File: config.mk
export PLATFORM = ihp-sg13g2
export DESIGN_NAME = ram_access_arbiter_flat
export DESIGN_NICKNAME = d
export VERILOG_FILES = /design/src/rtl/ram_access_arbiter_if.sv /design/src/rtl/ram_access_arbiter.sv /design/src/flat_wrapper.sv
export SDC_FILE = /design/constraint.sdc
export NUM_CORES = 1
export LEC_CHECK = 0
export ABC_AREA = 0
export BUFFER_PORTS_ARGS = -buffer_cell sg13g2_buf_4
export CORE_MARGIN = 20
export CORE_UTILIZATION = 35
export DETAILED_ROUTE_END_ITERATION = 6
export PLACE_DENSITY = 0.71
export SYNTH_ARGS = -nofsm -noshare
export SYNTH_HDL_FRONTEND = slang
export SYNTH_SLANG_ARGS = --single-unit
File: constraint.sdc
create_clock -name clk -period 1.67 [get_ports clk]
set_input_delay 0.0835 -clock clk [delete_from_list [all_inputs] [get_ports clk]]
set_output_delay 0.0835 -clock clk [all_outputs]
set_load 0.005 [all_outputs]
File: src/rtl/ram_access_arbiter_if.sv
// ---------------------------------------------------------------------------
// ram_access_arbiter_if
// Client-side bundle of the ram access arbiter: read request/grant/response
// and write request/grant for all clients, packed per client.
//   rd_req       [NUM_RD]              read request, held until rd_gnt
//   rd_addr      [NUM_RD*ADDR_WIDTH]   client i address at [i*ADDR_WIDTH +: ADDR_WIDTH]
//   rd_gnt       [NUM_RD]              one-hot read grant (combinational)
//   rd_rsp_valid [NUM_RD]              one-hot response valid (registered)
//   rd_rsp_data  [DATA_WIDTH]          shared response data
//   wr_req       [NUM_WR]              write request, held until wr_gnt
//   wr_addr      [NUM_WR*ADDR_WIDTH]   packed as rd_addr
//   wr_data      [NUM_WR*DATA_WIDTH]   client j data at [j*DATA_WIDTH +: DATA_WIDTH]
//   wr_gnt       [NUM_WR]              one-hot write grant; write happens that cycle
// master modport: the clients. slave modport: the arbiter.
// ---------------------------------------------------------------------------
interface ram_access_arbiter_if #(
    parameter int DATA_WIDTH = 10,
    parameter int ADDR_WIDTH = 12,
    parameter int NUM_RD     = 2,
    parameter int NUM_WR     = 2
);
    logic [NUM_RD-1:0]            rd_req;
    logic [NUM_RD*ADDR_WIDTH-1:0] rd_addr;
    logic [NUM_RD-1:0]            rd_gnt;
    logic [NUM_RD-1:0]            rd_rsp_valid;
    logic [DATA_WIDTH-1:0]        rd_rsp_data;
    logic [NUM_WR-1:0]            wr_req;
    logic [NUM_WR*ADDR_WIDTH-1:0] wr_addr;
    logic [NUM_WR*DATA_WIDTH-1:0] wr_data;
    logic [NUM_WR-1:0]            wr_gnt;

    modport master (
        output rd_req, rd_addr, wr_req, wr_addr, wr_data,
        input  rd_gnt, rd_rsp_valid, rd_rsp_data, wr_gnt
    );

    modport slave (
        input  rd_req, rd_addr, wr_req, wr_addr, wr_data,
        output rd_gnt, rd_rsp_valid, rd_rsp_data, wr_gnt
    );
endinterface

File: src/rtl/ram_access_arbiter.sv
// ---------------------------------------------------------------------------
// ram_access_arbiter
// Shares one ram (one read port, one write port) among NUM_RD read clients
// and NUM_WR write clients with independent round-robin arbitration per port.
// Read data comes back to the granted client RD_LAT = 1 + OUTPUT_REG cycles
// after the grant.
// Ports:
//   clk, reset        clock, synchronous active-high reset
//   cli               client bundle (slave side)
//   ram_read_req/addr, ram_read_data     ram read port
//   ram_write_req/addr/data              ram write port
// ---------------------------------------------------------------------------
module ram_access_arbiter #(
    parameter int DATA_WIDTH = 10,
    parameter int ADDR_WIDTH = 12,
    parameter int OUTPUT_REG = 1,
    parameter int NUM_RD     = 2,
    parameter int NUM_WR     = 2
) (
    input  logic                  clk,
    input  logic                  reset,
    ram_access_arbiter_if.slave   cli,
    output logic                  ram_read_req,
    output logic [ADDR_WIDTH-1:0] ram_read_addr,
    input  logic [DATA_WIDTH-1:0] ram_read_data,
    output logic                  ram_write_req,
    output logic [ADDR_WIDTH-1:0] ram_write_addr,
    output logic [DATA_WIDTH-1:0] ram_write_data
);
    localparam int RD_LAT = 1 + OUTPUT_REG;
    localparam int RD_PW  = (NUM_RD > 1) ? $clog2(NUM_RD) : 1;
    localparam int WR_PW  = (NUM_WR > 1) ? $clog2(NUM_WR) : 1;

    logic [ADDR_WIDTH-1:0] rd_addr_arr [NUM_RD];
    logic [ADDR_WIDTH-1:0] wr_addr_arr [NUM_WR];
    logic [DATA_WIDTH-1:0] wr_data_arr [NUM_WR];

    logic [RD_PW-1:0] rd_ptr_q, rd_ptr_d, rd_sel;
    logic [WR_PW-1:0] wr_ptr_q, wr_ptr_d, wr_sel;
    logic             rd_found, wr_found;
    logic             rd_grant, wr_grant, raw_hazard;
    logic [NUM_RD-1:0] rd_gnt_vec;
    logic [NUM_RD-1:0] pipe_q [RD_LAT];

    genvar gi;
    generate
        for (gi = 0; gi < NUM_RD; gi++) begin : g_rd_client
            assign rd_addr_arr[gi] = cli.rd_addr[gi*ADDR_WIDTH +: ADDR_WIDTH];
            assign rd_gnt_vec[gi]  = rd_grant && (rd_sel == RD_PW'(gi));
        end
        for (gi = 0; gi < NUM_WR; gi++) begin : g_wr_client
            assign wr_addr_arr[gi] = cli.wr_addr[gi*ADDR_WIDTH +: ADDR_WIDTH];
            assign wr_data_arr[gi] = cli.wr_data[gi*DATA_WIDTH +: DATA_WIDTH];
            assign cli.wr_gnt[gi]  = wr_grant && (wr_sel == WR_PW'(gi));
        end
    endgenerate

    // Round-robin search: first requester at or after the pointer, wrapping.
    always_comb begin
        int idx;
        idx      = 0;
        wr_sel   = '0;
        wr_found = 1'b0;
        for (int k = 0; k < NUM_WR; k++) begin
            idx = int'(wr_ptr_q) + k;
            if (idx >= NUM_WR) idx = idx - NUM_WR;
            if (!wr_found && cli.wr_req[idx]) begin
                wr_found = 1'b1;
                wr_sel   = WR_PW'(idx);
            end
        end
    end

    always_comb begin
        int idx;
        idx      = 0;
        rd_sel   = '0;
        rd_found = 1'b0;
        for (int k = 0; k < NUM_RD; k++) begin
            idx = int'(rd_ptr_q) + k;
            if (idx >= NUM_RD) idx = idx - NUM_RD;
            if (!rd_found && cli.rd_req[idx]) begin
                rd_found = 1'b1;
                rd_sel   = RD_PW'(idx);
            end
        end
    end

    // The ram returns old data on a same-cycle read/write to one address, so
    // the read candidate backs off for a cycle instead of returning stale data.
    // Only the round-robin candidate is considered; other readers wait too.
    assign wr_grant   = wr_found && !reset;
    assign raw_hazard = wr_grant && (rd_addr_arr[rd_sel] == wr_addr_arr[wr_sel]);
    assign rd_grant   = rd_found && !reset && !raw_hazard;

    assign cli.rd_gnt     = rd_gnt_vec;
    assign ram_read_req   = rd_grant;
    assign ram_read_addr  = rd_grant ? rd_addr_arr[rd_sel] : '0;
    assign ram_write_req  = wr_grant;
    assign ram_write_addr = wr_grant ? wr_addr_arr[wr_sel] : '0;
    assign ram_write_data = wr_grant ? wr_data_arr[wr_sel] : '0;

    always_comb begin
        rd_ptr_d = rd_ptr_q;
        wr_ptr_d = wr_ptr_q;
        if (rd_grant) rd_ptr_d = (int'(rd_sel) == NUM_RD - 1) ? '0 : rd_sel + 1'b1;
        if (wr_grant) wr_ptr_d = (int'(wr_sel) == NUM_WR - 1) ? '0 : wr_sel + 1'b1;
    end

    // The one-hot grant travels down the pipe; it carries both valid and
    // client id, and lines up with ram_read_data at the last stage.
    always_ff @(posedge clk) begin
        if (reset) begin
            rd_ptr_q <= '0;
            wr_ptr_q <= '0;
            for (int s = 0; s < RD_LAT; s++) pipe_q[s] <= '0;
        end else begin
            rd_ptr_q  <= rd_ptr_d;
            wr_ptr_q  <= wr_ptr_d;
            pipe_q[0] <= rd_gnt_vec;
            for (int s = 1; s < RD_LAT; s++) pipe_q[s] <= pipe_q[s-1];
        end
    end

    assign cli.rd_rsp_valid = pipe_q[RD_LAT-1];
    assign cli.rd_rsp_data  = ram_read_data;
endmodule

File: src/flat_wrapper.sv
// flat-port wrapper written by rule: the top's interface ports become plain ports
module ram_access_arbiter_flat 
#(
    parameter int DATA_WIDTH = 10,
    parameter int ADDR_WIDTH = 12,
    parameter int OUTPUT_REG = 1,
    parameter int NUM_RD     = 2,
    parameter int NUM_WR     = 2
)
  (clk, reset, ram_read_req, ram_read_addr, ram_read_data, ram_write_req, ram_write_addr, ram_write_data, cli_rd_req, cli_rd_addr, cli_wr_req, cli_wr_addr, cli_wr_data, cli_rd_gnt, cli_rd_rsp_valid, cli_rd_rsp_data, cli_wr_gnt);
  ram_access_arbiter_if #(.DATA_WIDTH(DATA_WIDTH), .ADDR_WIDTH(ADDR_WIDTH), .NUM_RD(NUM_RD), .NUM_WR(NUM_WR)) cli_i ();
  input  logic clk;
  input  logic reset;
  output logic ram_read_req;
  output logic [ADDR_WIDTH-1:0] ram_read_addr;
  input  logic [DATA_WIDTH-1:0] ram_read_data;
  output logic ram_write_req;
  output logic [ADDR_WIDTH-1:0] ram_write_addr;
  output logic [DATA_WIDTH-1:0] ram_write_data;
  input wire logic [$bits(cli_i.rd_req)-1:0] cli_rd_req;
  input wire logic [$bits(cli_i.rd_addr)-1:0] cli_rd_addr;
  input wire logic [$bits(cli_i.wr_req)-1:0] cli_wr_req;
  input wire logic [$bits(cli_i.wr_addr)-1:0] cli_wr_addr;
  input wire logic [$bits(cli_i.wr_data)-1:0] cli_wr_data;
  output wire logic [$bits(cli_i.rd_gnt)-1:0] cli_rd_gnt;
  output wire logic [$bits(cli_i.rd_rsp_valid)-1:0] cli_rd_rsp_valid;
  output wire logic [$bits(cli_i.rd_rsp_data)-1:0] cli_rd_rsp_data;
  output wire logic [$bits(cli_i.wr_gnt)-1:0] cli_wr_gnt;
  assign cli_i.rd_req = cli_rd_req;
  assign cli_i.rd_addr = cli_rd_addr;
  assign cli_i.wr_req = cli_wr_req;
  assign cli_i.wr_addr = cli_wr_addr;
  assign cli_i.wr_data = cli_wr_data;
  assign cli_rd_gnt = cli_i.rd_gnt;
  assign cli_rd_rsp_valid = cli_i.rd_rsp_valid;
  assign cli_rd_rsp_data = cli_i.rd_rsp_data;
  assign cli_wr_gnt = cli_i.wr_gnt;
  ram_access_arbiter #(.DATA_WIDTH(DATA_WIDTH), .ADDR_WIDTH(ADDR_WIDTH), .OUTPUT_REG(OUTPUT_REG), .NUM_RD(NUM_RD), .NUM_WR(NUM_WR)) u_core (.clk(clk), .reset(reset), .cli(cli_i), .ram_read_req(ram_read_req), .ram_read_addr(ram_read_addr), .ram_read_data(ram_read_data), .ram_write_req(ram_write_req), .ram_write_addr(ram_write_addr), .ram_write_data(ram_write_data));
endmodule
# After elaboration in Yosys (flattened, before gate mapping)
# Memory sizes are Yosys's and may differ from the RTL's.
# Cells that the tools add are included.
[op_classes]
muxes = 43
eq_ne = 1
bitwise = 6
n_addsub = 8
reduce_logical = 14
order_cmp = 10
[op_table]
columns = ["cell", "n"]
rows = [
  ["$lt A32 B3 Y1 const B", 4],
  ["$mux W32", 4],
  ["$mux W12", 8],
  ["$ge A32 B3 Y1 const B", 2],
  ["$sub A32 B3 Y32 const B", 2],
  ["$mux W10", 4],
  ["$mux W1", 25],
  ["$eq A12 B12 Y1", 1],
  ["$logic_and A1 B1 Y1", 10],
  ["$sub A1 B2 Y3 const B", 2],
  ["$add A1 B1 Y2 const B", 2],
  ["$ge A1 B2 Y1 const B", 2],
  ["$ge A2 B2 Y1 const B", 2],
  ["$logic_not A1 Y1", 4],
  ["$mux W2", 2],
  ["$not A1 Y2", 2],
  ["$add A1 B1 Y1 const B", 2],
  ["$not A1 Y1", 2],
  ["$or A1 B1 Y1", 2],
]
[totals]
elab_cells = 85
out_inout_bits = 52
mem_bits_rw = 4
mem_count = 1
register_bits = 2
in_bits = 84
[mem_list]
columns = ["name", "words", "word_bits", "read_ports", "rd_clocked_by_memory_dff", "write_ports", "line", "text"]
rows = [
  ["u_core.pipe_q", 2, 2, 2, 0, 2, "ram_access_arbiter.sv:43", "logic [NUM_RD-1:0] pipe_q [RD_LAT];"],
]

# Logic depth before layout (Yosys ltp)
# Gate-level depths: netlist (run 1).
[logic_depth]
ltp_word = 19
depth_mapped = 10
ltp_nobuf = 7

# Least setup slack after synthesis (run 1)
# OpenSTA, ideal clock, no wires.
[synth_timing]
path_kind = "register to output"
start = "reg u_core.wr_ptr_q"
end = "out ram_read_addr[10]"
t_required_ns = 1.586
path_stages_with_launch = 11
slack_ns = 0.274
path_buffers = 3
t_arrival_ns = 1.313
cell_sequence = "dfrbpq_1 > nand2b_1 > buf_4 > buf_4 > a21oi_1 > a221oi_1 > nor4_1 > nand4_1 > o21ai_1 > buf_2 > a21oi_1"
[synth_via]
elab_chain_cells = 18
elab_cells_between_ends = 29
[synth_lines]
columns = ["element", "line", "text"]
rows = [
  ["start, declared", "ram_access_arbiter.sv:39", "logic [WR_PW-1:0] wr_ptr_q, wr_ptr_d, wr_sel;"],
  ["start signal, assigned", "ram_access_arbiter.sv:119", "wr_ptr_q <= wr_ptr_d;"],
  ["parallel branches: the longest is 14 deep, another holds $sub A32 B3 Y32", "--", ""],
  ["$logic_and A1 B1 Y1 *", "ram_access_arbiter.sv:93", "assign raw_hazard = wr_grant && (rd_addr_arr[rd_sel] == wr_addr_arr[wr_sel]);"],
  ["$logic_not A1 Y1 *", "ram_access_arbiter.sv:94", "assign rd_grant = rd_found && !reset && !raw_hazard;"],
  ["$logic_and A1 B1 Y1 *", "ram_access_arbiter.sv:94", ""],
  ["$mux W12 *", "ram_access_arbiter.sv:98", "assign ram_read_addr = rd_grant ? rd_addr_arr[rd_sel] : '0;"],
  ["end, declared", "flat_wrapper.sv:15", "output logic [ADDR_WIDTH-1:0] ram_read_addr;"],
]
# Mark *: on every way between the ends. The select of a mux whose other input is x is not followed.

# Worst setup path after layout (run 1)
[layout_timing]
start = "reg u_core.rd_ptr_q"
end = "out ram_read_addr[9]"
[layout_via]
elab_chain_cells = 18
elab_cells_between_ends = 29
[layout_lines]
columns = ["element", "line", "text"]
rows = [
  ["start, declared", "ram_access_arbiter.sv:38", "logic [RD_PW-1:0] rd_ptr_q, rd_ptr_d, rd_sel;"],
  ["start signal, assigned", "ram_access_arbiter.sv:118", "rd_ptr_q <= rd_ptr_d;"],
  ["parallel branches: the longest is 17 deep, another holds $sub A32 B3 Y32", "--", ""],
  ["$mux W12 *", "ram_access_arbiter.sv:98", ""],
]
# Marked as above.

==> impl_metrics.tcl, run 1 <==
set metrics [dict create \
    max_freq_mhz 586 \
    grt_pass1_wl_um 13800 \
    switching_share_pct 30.2 \
    switchingPower_w 0.000218 \
    drv_fanout 0 \
    grt_setup_unrepaired "true" \
    min_path_type "in -> reg" \
    vias_per_cell 5.88 \
    dr.pass1.iters 4 \
    critPathMaxFanout 8 \
    root_buffer "buf_4" \
    cp_data_required_time_ns 1.59 \
    place_congestion 0.602 \
    grt_pass1_vias 2027 \
    hold_buffers 0 \
    drive_above_1_share_pct 42.5 \
    pin_count 136 \
    leakage_nw 175 \
    intPower_w 0.000504 \
    relSlewSlack_pct 81.9 \
    htree_levels 1 \
    tns_ns -0.290 \
    max-vdd-ir-drop_uv 1480 \
    startpoint "u_core.rd_ptr_q$_SDFFE_PP0P_" \
    fp.coreArea_sq_mm 0.00648 \
    clkLatencyLatePin_ns 0.16 \
    combPwrFrac_pct 57.4 \
    grt_max_degree 9 \
    arrival_ns 1.62 \
    cap_violations 0 \
    vias 2088 \
    hpwl_um 8240 \
    syn_inst 219 \
    r2r_start "u_core.rd_ptr_q$_SDFFE_PP0P_" \
    num-nets-final 441 \
    antenna_found_initial 0 \
    cts.sinks 6 \
    cts_tree "built" \
    setup_viol 13 \
    path_class "reg -> out" \
    violations "negative setup slack" \
    fin_crit_sh_pct 102 \
    antenna_left 0 \
    die_y_um 122 \
    tap_cells 0 \
    syn_area_sq_mm 0.00236 \
    ys_seq_elements 6 \
    row_count 21 \
    drt_iter0_drc 169 \
    start_kind "register" \
    sequentialPowerShare_pct 28.6 \
    finalNonFillerCells 355 \
    dieArea_sq_mm 0.0149 \
    grt_overflow 0 \
    track_usage_pct 8.46 \
    hp-start "reset" \
    port_buffers 115 \
    synth_area_per_cell_sq_um 10.8 \
    antenna_cells 0 \
    drc 0 \
    end_kind "output pin" \
    layout_setup_ws_ns -0.0376 \
    period_minus_slack_ns 1.71 \
    post-place-cells 341 \
    skew_ns 0.00104 \
    ys_seq_area_share_pct 12.4 \
    whs_ns 0.0636 \
    worstMarginPinSlew_ns 0.454 \
    clkPwrFrac_pct 14.0 \
    routedWlPerCell_um 27.3 \
    powerDensity_mw_per_mm2 169 \
    cts_buffer_depth 2 \
    initial_core_util_pct 36.5 \
    hold_viol 0 \
    area_growth_pct 80.8 \
    die-width_um 122 \
    path_clk_slew_ns 0.03 \
    yosysWarnings 1 \
    outcome "finished, violations left" \
    drt-total-wl_um 9680 \
    synth_cell_type_count 25 \
    cts_buffers 3 \
    slew_violations 0 \
]
[area by class of cell]
class                      instances  area (sq um)
fill                             363          2210
clock buffer                       3          43.5
multi-input combinational        146          1620
tie                                6          43.5
inverter                          35           196
timing repair buffer             159          2070
sequential                         6           298
[synth_stat cells]
cell type / number / share of area, %
nand3_1: 18 / 6.9
xnor2_1: 3 / 1.8
or2_1: 1 / 0.38
nor3_1: 2 / 0.77
nor2b_2: 1 / 0.54
a21oi_1: 38 / 15
nand4_1: 2 / 0.92
inv_1: 34 / 7.8
nor2_1: 4 / 1.2
a22oi_1: 10 / 4.6
buf_4: 7 / 4.3
nor2_2: 2 / 0.92
inv_4: 1 / 0.46
dfrbpq_1: 6 / 12
a221oi_1: 19 / 12
mux2_1: 6 / 4.6
buf_1: 18 / 5.5
nand2b_1: 2 / 0.77
and2_1: 3 / 1.2
nor2b_1: 6 / 2.3
nor4_1: 8 / 3.7
o21ai_1: 21 / 8.1
tiehi: 1 / 0.31
buf_2: 3 / 1.2
buf_8: 3 / 3.0
[stage by stage]
step                      power [W]  util [%]  setup WS, ns  area, sq um
after floorplan            0.000380         -         0.274         2400
after global placement     0.000582      61.5        0.0745         3990
after detailed placement   0.000584      61.5        0.0479         3990
after CTS                  0.000697      63.3       -0.0256         4100
after global routing       0.000768      65.9        -0.158         4270
final                      0.000722      65.9       -0.0376         4270
[sequential cells by signal, summed over array words and instances (netlist names)]
name,cells
u_core.pipe_q,4
u_core.rd_ptr_q,1
u_core.wr_ptr_q,1
[timing repair]
action                                  CTS  global route
endpoints found under the setup margin   15            16
pin swaps                                 4            19
setup buffers                             3             9
resized for setup                         9            21
[critical path: stages (launching register included)]
cell	delay [ns]
dfrbpq_2	0.19
nand2b_1	0.14
buf_4	0.13
buf_1	0.08
a21oi_1	0.09
a221oi_1	0.06
nor3_1	0.14
nand4_1	0.18
o21ai_1	0.16
buf_4	0.16
a21oi_1	0.05
buf_4	0.09
[routing by layer]
metal | vias up | routed length (um) | global-route usage (%)
Metal3 | 79 | 4870 | 14.9
Metal2 | 957 | 4440 | 19.5
Metal5 | - | 0 | 0
Metal4 | 0 | 364 | 0
Metal1 | 1052 | - | -
[cell usage in the layout, fill, tap and decap left out, types with 4 or more instances in the layout]
cell and instances:
buf_4 122, a21oi_1 37, inv_1 34, buf_1 28
o21ai_1 21, a221oi_1 19, nand3_1 18, a22oi_1 10
buf_2 10, nor4_2 6, mux2_1 6, tiehi 6
nor2b_1 4, dfrbpq_1 4
[cell families (layout without fill, tap and decap cells)]
group / Yosys count / after routing / synth area share, %
compound gates: 88 / 88 / 38.9
xor+xnor: 3 / 3 / 1.84
buf+inv: 66 / 197 / 22.3
flops: 6 / 6 / 12.4
mux: 6 / 6 / 4.61
other cells: 1 / 6 / 0.307
simple gates: 49 / 49 / 19.6
[power by group through the flow]
stage                     Sequential [W]  Combinational, W  Clock [W]
after floorplan                 0.000206          0.000174          0
after global placement          0.000207          0.000375          0
after detailed placement        0.000207          0.000377          0
after CTS                       0.000205          0.000387   0.000105
after global routing            0.000207          0.000447   0.000115
final                           0.000207          0.000414   0.000101
[path summary, 6_finish.rpt]
| path | endpoint | slack, ns | cells past startpoint |
|---|---|---|---|
| max | ram_read_addr[9] | -0.04 | 11 |
| min | u_core.pipe_q[0][3]$_SDFF_PP0_ | 0.06 | 2 |
| max reg2reg | u_core.rd_ptr_q$_SDFFE_PP0P_ | 0.16 | 10 |
| min reg2reg | u_core.pipe_q[0][3]$_SDFF_PP0_ | 0.26 | 1 |
No activity file was read; power rests on OpenSTA's default activity.
==> run 2: changes to the inputs <==
--- a/config.mk
+++ b/config.mk
@@ -7,10 +7,14 @@
 export LEC_CHECK = 0
 export ABC_AREA = 0
 export BUFFER_PORTS_ARGS = -buffer_cell sg13g2_buf_4
+export CELL_PAD_IN_SITES_DETAIL_PLACEMENT = 1
+export CELL_PAD_IN_SITES_GLOBAL_PLACEMENT = 1
 export CORE_MARGIN = 20
-export CORE_UTILIZATION = 35
+export CORE_UTILIZATION = 27
+export CTS_BUF_LIST = sg13g2_buf_16
 export DETAILED_ROUTE_END_ITERATION = 6
-export PLACE_DENSITY = 0.71
+export GPL_ROUTABILITY_DRIVEN = 0
+export PLACE_DENSITY = 0.83
 export SYNTH_ARGS = -nofsm -noshare
 export SYNTH_HDL_FRONTEND = slang
 export SYNTH_SLANG_ARGS = --single-unit
==> run 2 against run 1 <==
Effect of this change: clock power increased to 3.1 times the previous value; die area increased by 20%; total power increased by 33%; core utilization decreased by 13 points; flip-flop and latch count unchanged; highest routed layer unchanged; global-route usage decreased by 0.49 points; largest power group unchanged; final cell count increased by 3.9%; hold slack improved by 0.10 ns; the run still ends with negative setup slack unresolved; register-to-register slack got worse by 0.02 ns; worst setup slack got worse by 0.0092 ns.
==> impl_metrics.tcl, run 2 (synthesized netlist as in run 1, its figures left out) <==
set metrics [dict create \
    antenna_cells 0 \
    htree_levels 1 \
    largest_reg_flops 4 \
    slew_violations 0 \
    largest-register "u_core.pipe_q" \
    port_buffers 115 \
    hold_buffers 0 \
    drive_above_1_share_pct 40.9 \
    wl_metal2_um 5680 \
    finalNonFillerCells 369 \
    layout_setup_ws_ns -0.0467 \
    arrival_ns 1.63 \
    grt_overflow 0 \
    cap_violations 0 \
    max_freq_mhz 583 \
    violations "negative setup slack" \
    path_clk_slew_ns 0.02 \
    drc 0 \
    drt_iter0_drc 148 \
    min_path_type "in -> out" \
    post-place-cells 348 \
    grt_pass1_wl_um 15700 \
    grt_max_degree 9 \
    start_kind "register" \
    clkLatencyLatePin_ns 0.12 \
    num-nets-final 455 \
    initial_core_util_pct 28.0 \
    hold_viol 0 \
    fillers 654 \
    area_growth_pct 89.8 \
    fin_crit_sh_pct 103 \
    tns_ns -0.357 \
    dieArea_sq_mm 0.0178 \
    die_y_um 134 \
    fp.coreArea_sq_mm 0.00845 \
    outcome "finished, violations left" \
    grt_setup_unrepaired "true" \
    wl_metal3_um 5100 \
    routedWlPerCell_um 30.8 \
    dr.pass1.iters 4 \
    antenna_found_initial 0 \
    metal4_wirelength_um 594 \
    cts.sinks 6 \
    cp_data_required_time_ns 1.59 \
    cts_buffer_depth 2 \
    grt_pass1_vias 2120 \
    vias_per_cell 5.95 \
    worstMarginPinSlew_ns 0.398 \
    drt-total-wl_um 11400 \
    cts_tree "built" \
    period_minus_slack_ns 1.72 \
    antenna_left 0 \
    r2r_setup_slack_ns 0.14 \
    drv_fanout 0 \
    final_common_cell "buf_4" \
    root_buffer "buf_16" \
    relSlewSlack_pct 84.1 \
    pin_count 136 \
    powerDensity_mw_per_mm2 214 \
    whs_ns 0.167 \
    seqCellArea_sq_um 298 \
    top_layer "Metal4" \
    setup_viol 13 \
    row_count 24 \
    layout_common_cells "buf_4 (118), buf_1 (44), inv_1 (33), a21oi_1 (33), o21ai_1 (21)" \
    path_class "reg -> out" \
    max-vdd-ir-drop_uv 2700 \
    vias 2197 \
    cts_buffers 3 \
    skew_ns 0.000279 \
    largestRegisters "u_core.pipe_q (4), u_core.rd_ptr_q (1), u_core.wr_ptr_q (1)" \
    tap_cells 0 \
    leakage_nw 248 \
    die-width_um 134 \
    p_total_w 0.000958 \
    critPathMaxFanout 6 \
    track_usage_pct 7.97 \
    multi_input_area_sq_mm 0.00162 \
    end_kind "output pin" \
    hpwl_um 9590 \
]
run 2: cell count changes in the layout (fill, tap and decap cells not counted), moves of 3 or more:
cell	before	now
a21oi_1	37	33
buf_1	28	44
buf_2	10	7
buf_16	0	3
buf_4	122	118
a21oi_2	1	5
run 2: final timing paths:
path	start	end	cells after the start
worst max-delay path	u_core.rd_ptr_q$_SDFFE_PP0P_	ram_read_addr[6]	11
worst min-delay path	ram_read_data[0]	cli_rd_rsp_data[0]	0
worst max register to register	u_core.rd_ptr_q$_SDFFE_PP0P_	u_core.rd_ptr_q$_SDFFE_PP0P_	9
worst min register to register	u_core.pipe_q[0][0]$_SDFF_PP0_	u_core.pipe_q[0][2]$_SDFF_PP0_	1
run 2: metrics by stage:
stage	utilization (%)	cell area, sq um	worst slack [ns]
floorplan	-	2400	0.274
global placement	48.1	4060	0.00872
detailed placement	48.1	4060	0.0239
CTS	50.8	4290	-0.0541
global route	53.1	4480	-0.140
finish	53.1	4480	-0.0467
run 2: timing repair:
| action | 4_1_cts | 5_1_grt |
|---|---|---|
| setup endpoints to repair | 15 | 16 |
| pin swaps | 6 | 18 |
| setup buffers | 5 | 13 |
| gates resized for setup | 9 | 17 |
run 2: final cells by class:
cell class                      instances  area share [%]
Clock buffer                            3            3.04
Sequential cell                         6            6.64
Multi-Input combinational cell        146            36.1
Tie cell                                6           0.971
Timing Repair Buffer                  173            48.8
Inverter                               35            4.41
run 2: metal layers:
metal | track usage [%] | vias to the layer above
Metal1 | - | 1083
Metal2 | 20.4 | 1024
Metal3 | 12.5 | 90
Metal4 | 0.0268 | 0
Metal5 | 0 | -
run 2: power by group:
group | switching (W) | total (W) | internal (W)
Sequential | 0.00000261 | 0.000208 | 0.000205
Combinational | 0.000193 | 0.000435 | 0.000242
Clock | 0.0000545 | 0.000315 | 0.000260
run 2: critical path: stages, from the launching register on:
cell and delay, ns:
dfrbpq_2 0.19, nor2b_2 0.06, buf_8 0.09, o21ai_1 0.13
a221oi_1 0.13, nor4_2 0.16, buf_1 0.11, nand4_1 0.15
o21ai_1 0.19, buf_4 0.18, a21oi_1 0.05, buf_4 0.09
==> run 3: changes to the inputs <==
--- a/config.mk
+++ b/config.mk
@@ -9,7 +9,6 @@
 export BUFFER_PORTS_ARGS = -buffer_cell sg13g2_buf_4
 export CELL_PAD_IN_SITES_DETAIL_PLACEMENT = 1
 export CELL_PAD_IN_SITES_GLOBAL_PLACEMENT = 1
-export CORE_MARGIN = 20
 export CORE_UTILIZATION = 27
 export CTS_BUF_LIST = sg13g2_buf_16
 export DETAILED_ROUTE_END_ITERATION = 6
==> run 3 against run 2 <==
Effect of this change: the flow still finishes with violations (negative setup slack); combinational power rose by 5.1%; global-route usage rose by 1.1 points; clock skew rose by 0.00069 ns; sequential share of layout area fell by 0.20 points; critical endpoint is now ram_read_addr[9]; largest cell class unchanged.
==> impl_metrics.tcl, run 3 (synthesized netlist as in run 1, its figures left out) <==
set metrics [dict create \
    outcome "finished, violations left" \
    violations "negative setup slack" \
    dieArea_sq_mm 0.0165 \
    critPathMaxFanout 7 \
    cp_data_required_time_ns 1.59 \
    fillers 660 \
    min_path_type "in -> out" \
    root_buffer "buf_16" \
    hold_viol 0 \
    drv_fanout 0 \
    die-width_um 129 \
    arrival_ns 1.67 \
    fin_crit_sh_pct 105 \
    tns_ns -0.739 \
    grt_pass1_vias 2292 \
    leakage_nw 238 \
    skew_ns 0.000964 \
    dr.pass1.iters 4 \
    layout_common_cells "buf_4 (120), buf_1 (45), inv_1 (34), a21oi_1 (30), o21ai_1 (21)" \
    path_class "reg -> out" \
    relSlewSlack_pct 87.3 \
    fp.coreArea_sq_mm 0.00845 \
    worstMarginPinSlew_ns 0.318 \
    largestRegisters "u_core.pipe_q (4), u_core.rd_ptr_q (1), u_core.wr_ptr_q (1)" \
    end_kind "output pin" \
    largest_reg_flops 4 \
    final_core_util_pct 54.7 \
    grt_overflow 0 \
    clkLatencyLatePin_ns 0.12 \
    antenna_cells 0 \
    cts_tree "built" \
    num-nets-final 461 \
    layout_setup_ws_ns -0.0834 \
    vias_per_cell 5.97 \
    max_freq_mhz 570 \
    slew_violations 0 \
    grt_setup_unrepaired "true" \
    die_y_um 129 \
    stdcell_area_sq_mm 0.00462 \
    period_minus_slack_ns 1.75 \
    setup_viol 13 \
    hpwl_um 9080 \
    start_kind "register" \
    antenna_found_initial 0 \
    drive_above_1_share_pct 42.1 \
    path_clk_slew_ns 0.02 \
    drc 0 \
    cts.sinks 6 \
    cap_violations 0 \
    finalNonFillerCells 375 \
    largest-register "u_core.pipe_q" \
    dpl_cell_area_sq_mm 0.00401 \
    powerDensity_mw_per_mm2 213 \
    final_common_cell "buf_4" \
    drt-total-wl_um 11500 \
    grt_pass1_wl_um 16500 \
    area_growth_pct 95.5 \
    tap_cells 0 \
    seqCellArea_sq_um 298 \
    post-place-cells 340 \
    grt_max_degree 9 \
    initial_core_util_pct 28.0 \
    pin_count 136 \
    antenna_left 0 \
    cts_buffers 3 \
    drt_iter0_drc 207 \
    routedWlPerCell_um 30.6 \
    vias 2239 \
    port_buffers 115 \
    hold_buffers 0 \
    cts_buffer_depth 2 \
    htree_levels 1 \
    row_count 24 \
    track_usage_pct 9.03 \
    multi_input_area_sq_mm 0.00163 \
    max-vdd-ir-drop_uv 2160 \
]
==> run 3: cell count changes in the layout (fill, tap and decap cells not counted), sizes merged <==
cell	before	now
buf	176	182
==> run 3: timing repair <==
item                       4_1_cts  5_1_grt
pin swaps                       20       12
resized for setup               28       10
gates cloned                     0        0
hold endpoints to repair         0        0
setup buffers                   25        9
setup endpoints to repair       15       17
==> run 3: where the power goes <==
group | total [W] | switching, W | internal, W
clock network | 0.000319 | 0.0000588 | 0.000260
logic | 0.000457 | 0.000201 | 0.000256
registers | 0.000207 | 0.00000247 | 0.000205
total | 0.000984 | 0.000263 | 0.000721
==> run 3: cell type report <==
type                            instances  area share, %
Clock buffer                            3           2.95
Inverter                               35           4.24
Tie cell                                6          0.943
Timing Repair Buffer                  179           50.0
Multi-Input combinational cell        146           35.4
Sequential cell                         6           6.44
==> run 3: per-layer routing <==
| metal | GRT usage (%) | wire [um] | vias up |
|---|---|---|---|
| Metal1 | - | - | 1088 |
| Metal2 | 23.7 | 5890 | 1046 |
| Metal3 | 13.3 | 4910 | 105 |
| Metal4 | 0.375 | 657 | 0 |
| Metal5 | 0 | 0 | - |
==> run 3: critical path: stages (launching register included) <==
cell and delay (ns):
dfrbpq_2 0.19, nand2b_2 0.12, buf_8 0.10, buf_8 0.07, nand3_1 0.05, buf_1 0.08
a221oi_1 0.08, nor4_1 0.14, nand4_1 0.19, o21ai_1 0.21, buf_4 0.17, a21oi_1 0.06
buf_4 0.10
==> run 3: through the flow <==
stage / setup slack [ns] / power (W) / hold WS (ns)
4_1_cts: -0.0199 / 0.000965 / 0.167
2_1_floorplan: 0.274 / 0.000380 / 0.202
5_1_grt: -0.249 / 0.00103 / 0.167
3_3_place_gp: -0.0143 / 0.000590 / 0.167
6_report: -0.0834 / 0.000984 / 0.167
3_5_place_dp: -0.0371 / 0.000597 / 0.167
==> run 3: final timing paths <==
kind,slack (ns),start,to,depth (start not counted)
max,-0.08,u_core.wr_ptr_q$_SDFFE_PP0P_,ram_read_addr[9],12
min,0.17,ram_read_data[2],cli_rd_rsp_data[2],0
max reg2reg,0.12,u_core.wr_ptr_q$_SDFFE_PP0P_,u_core.rd_ptr_q$_SDFFE_PP0P_,11
min reg2reg,0.26,u_core.pipe_q[0][0]$_SDFF_PP0_,u_core.pipe_q[0][2]$_SDFF_PP0_,1
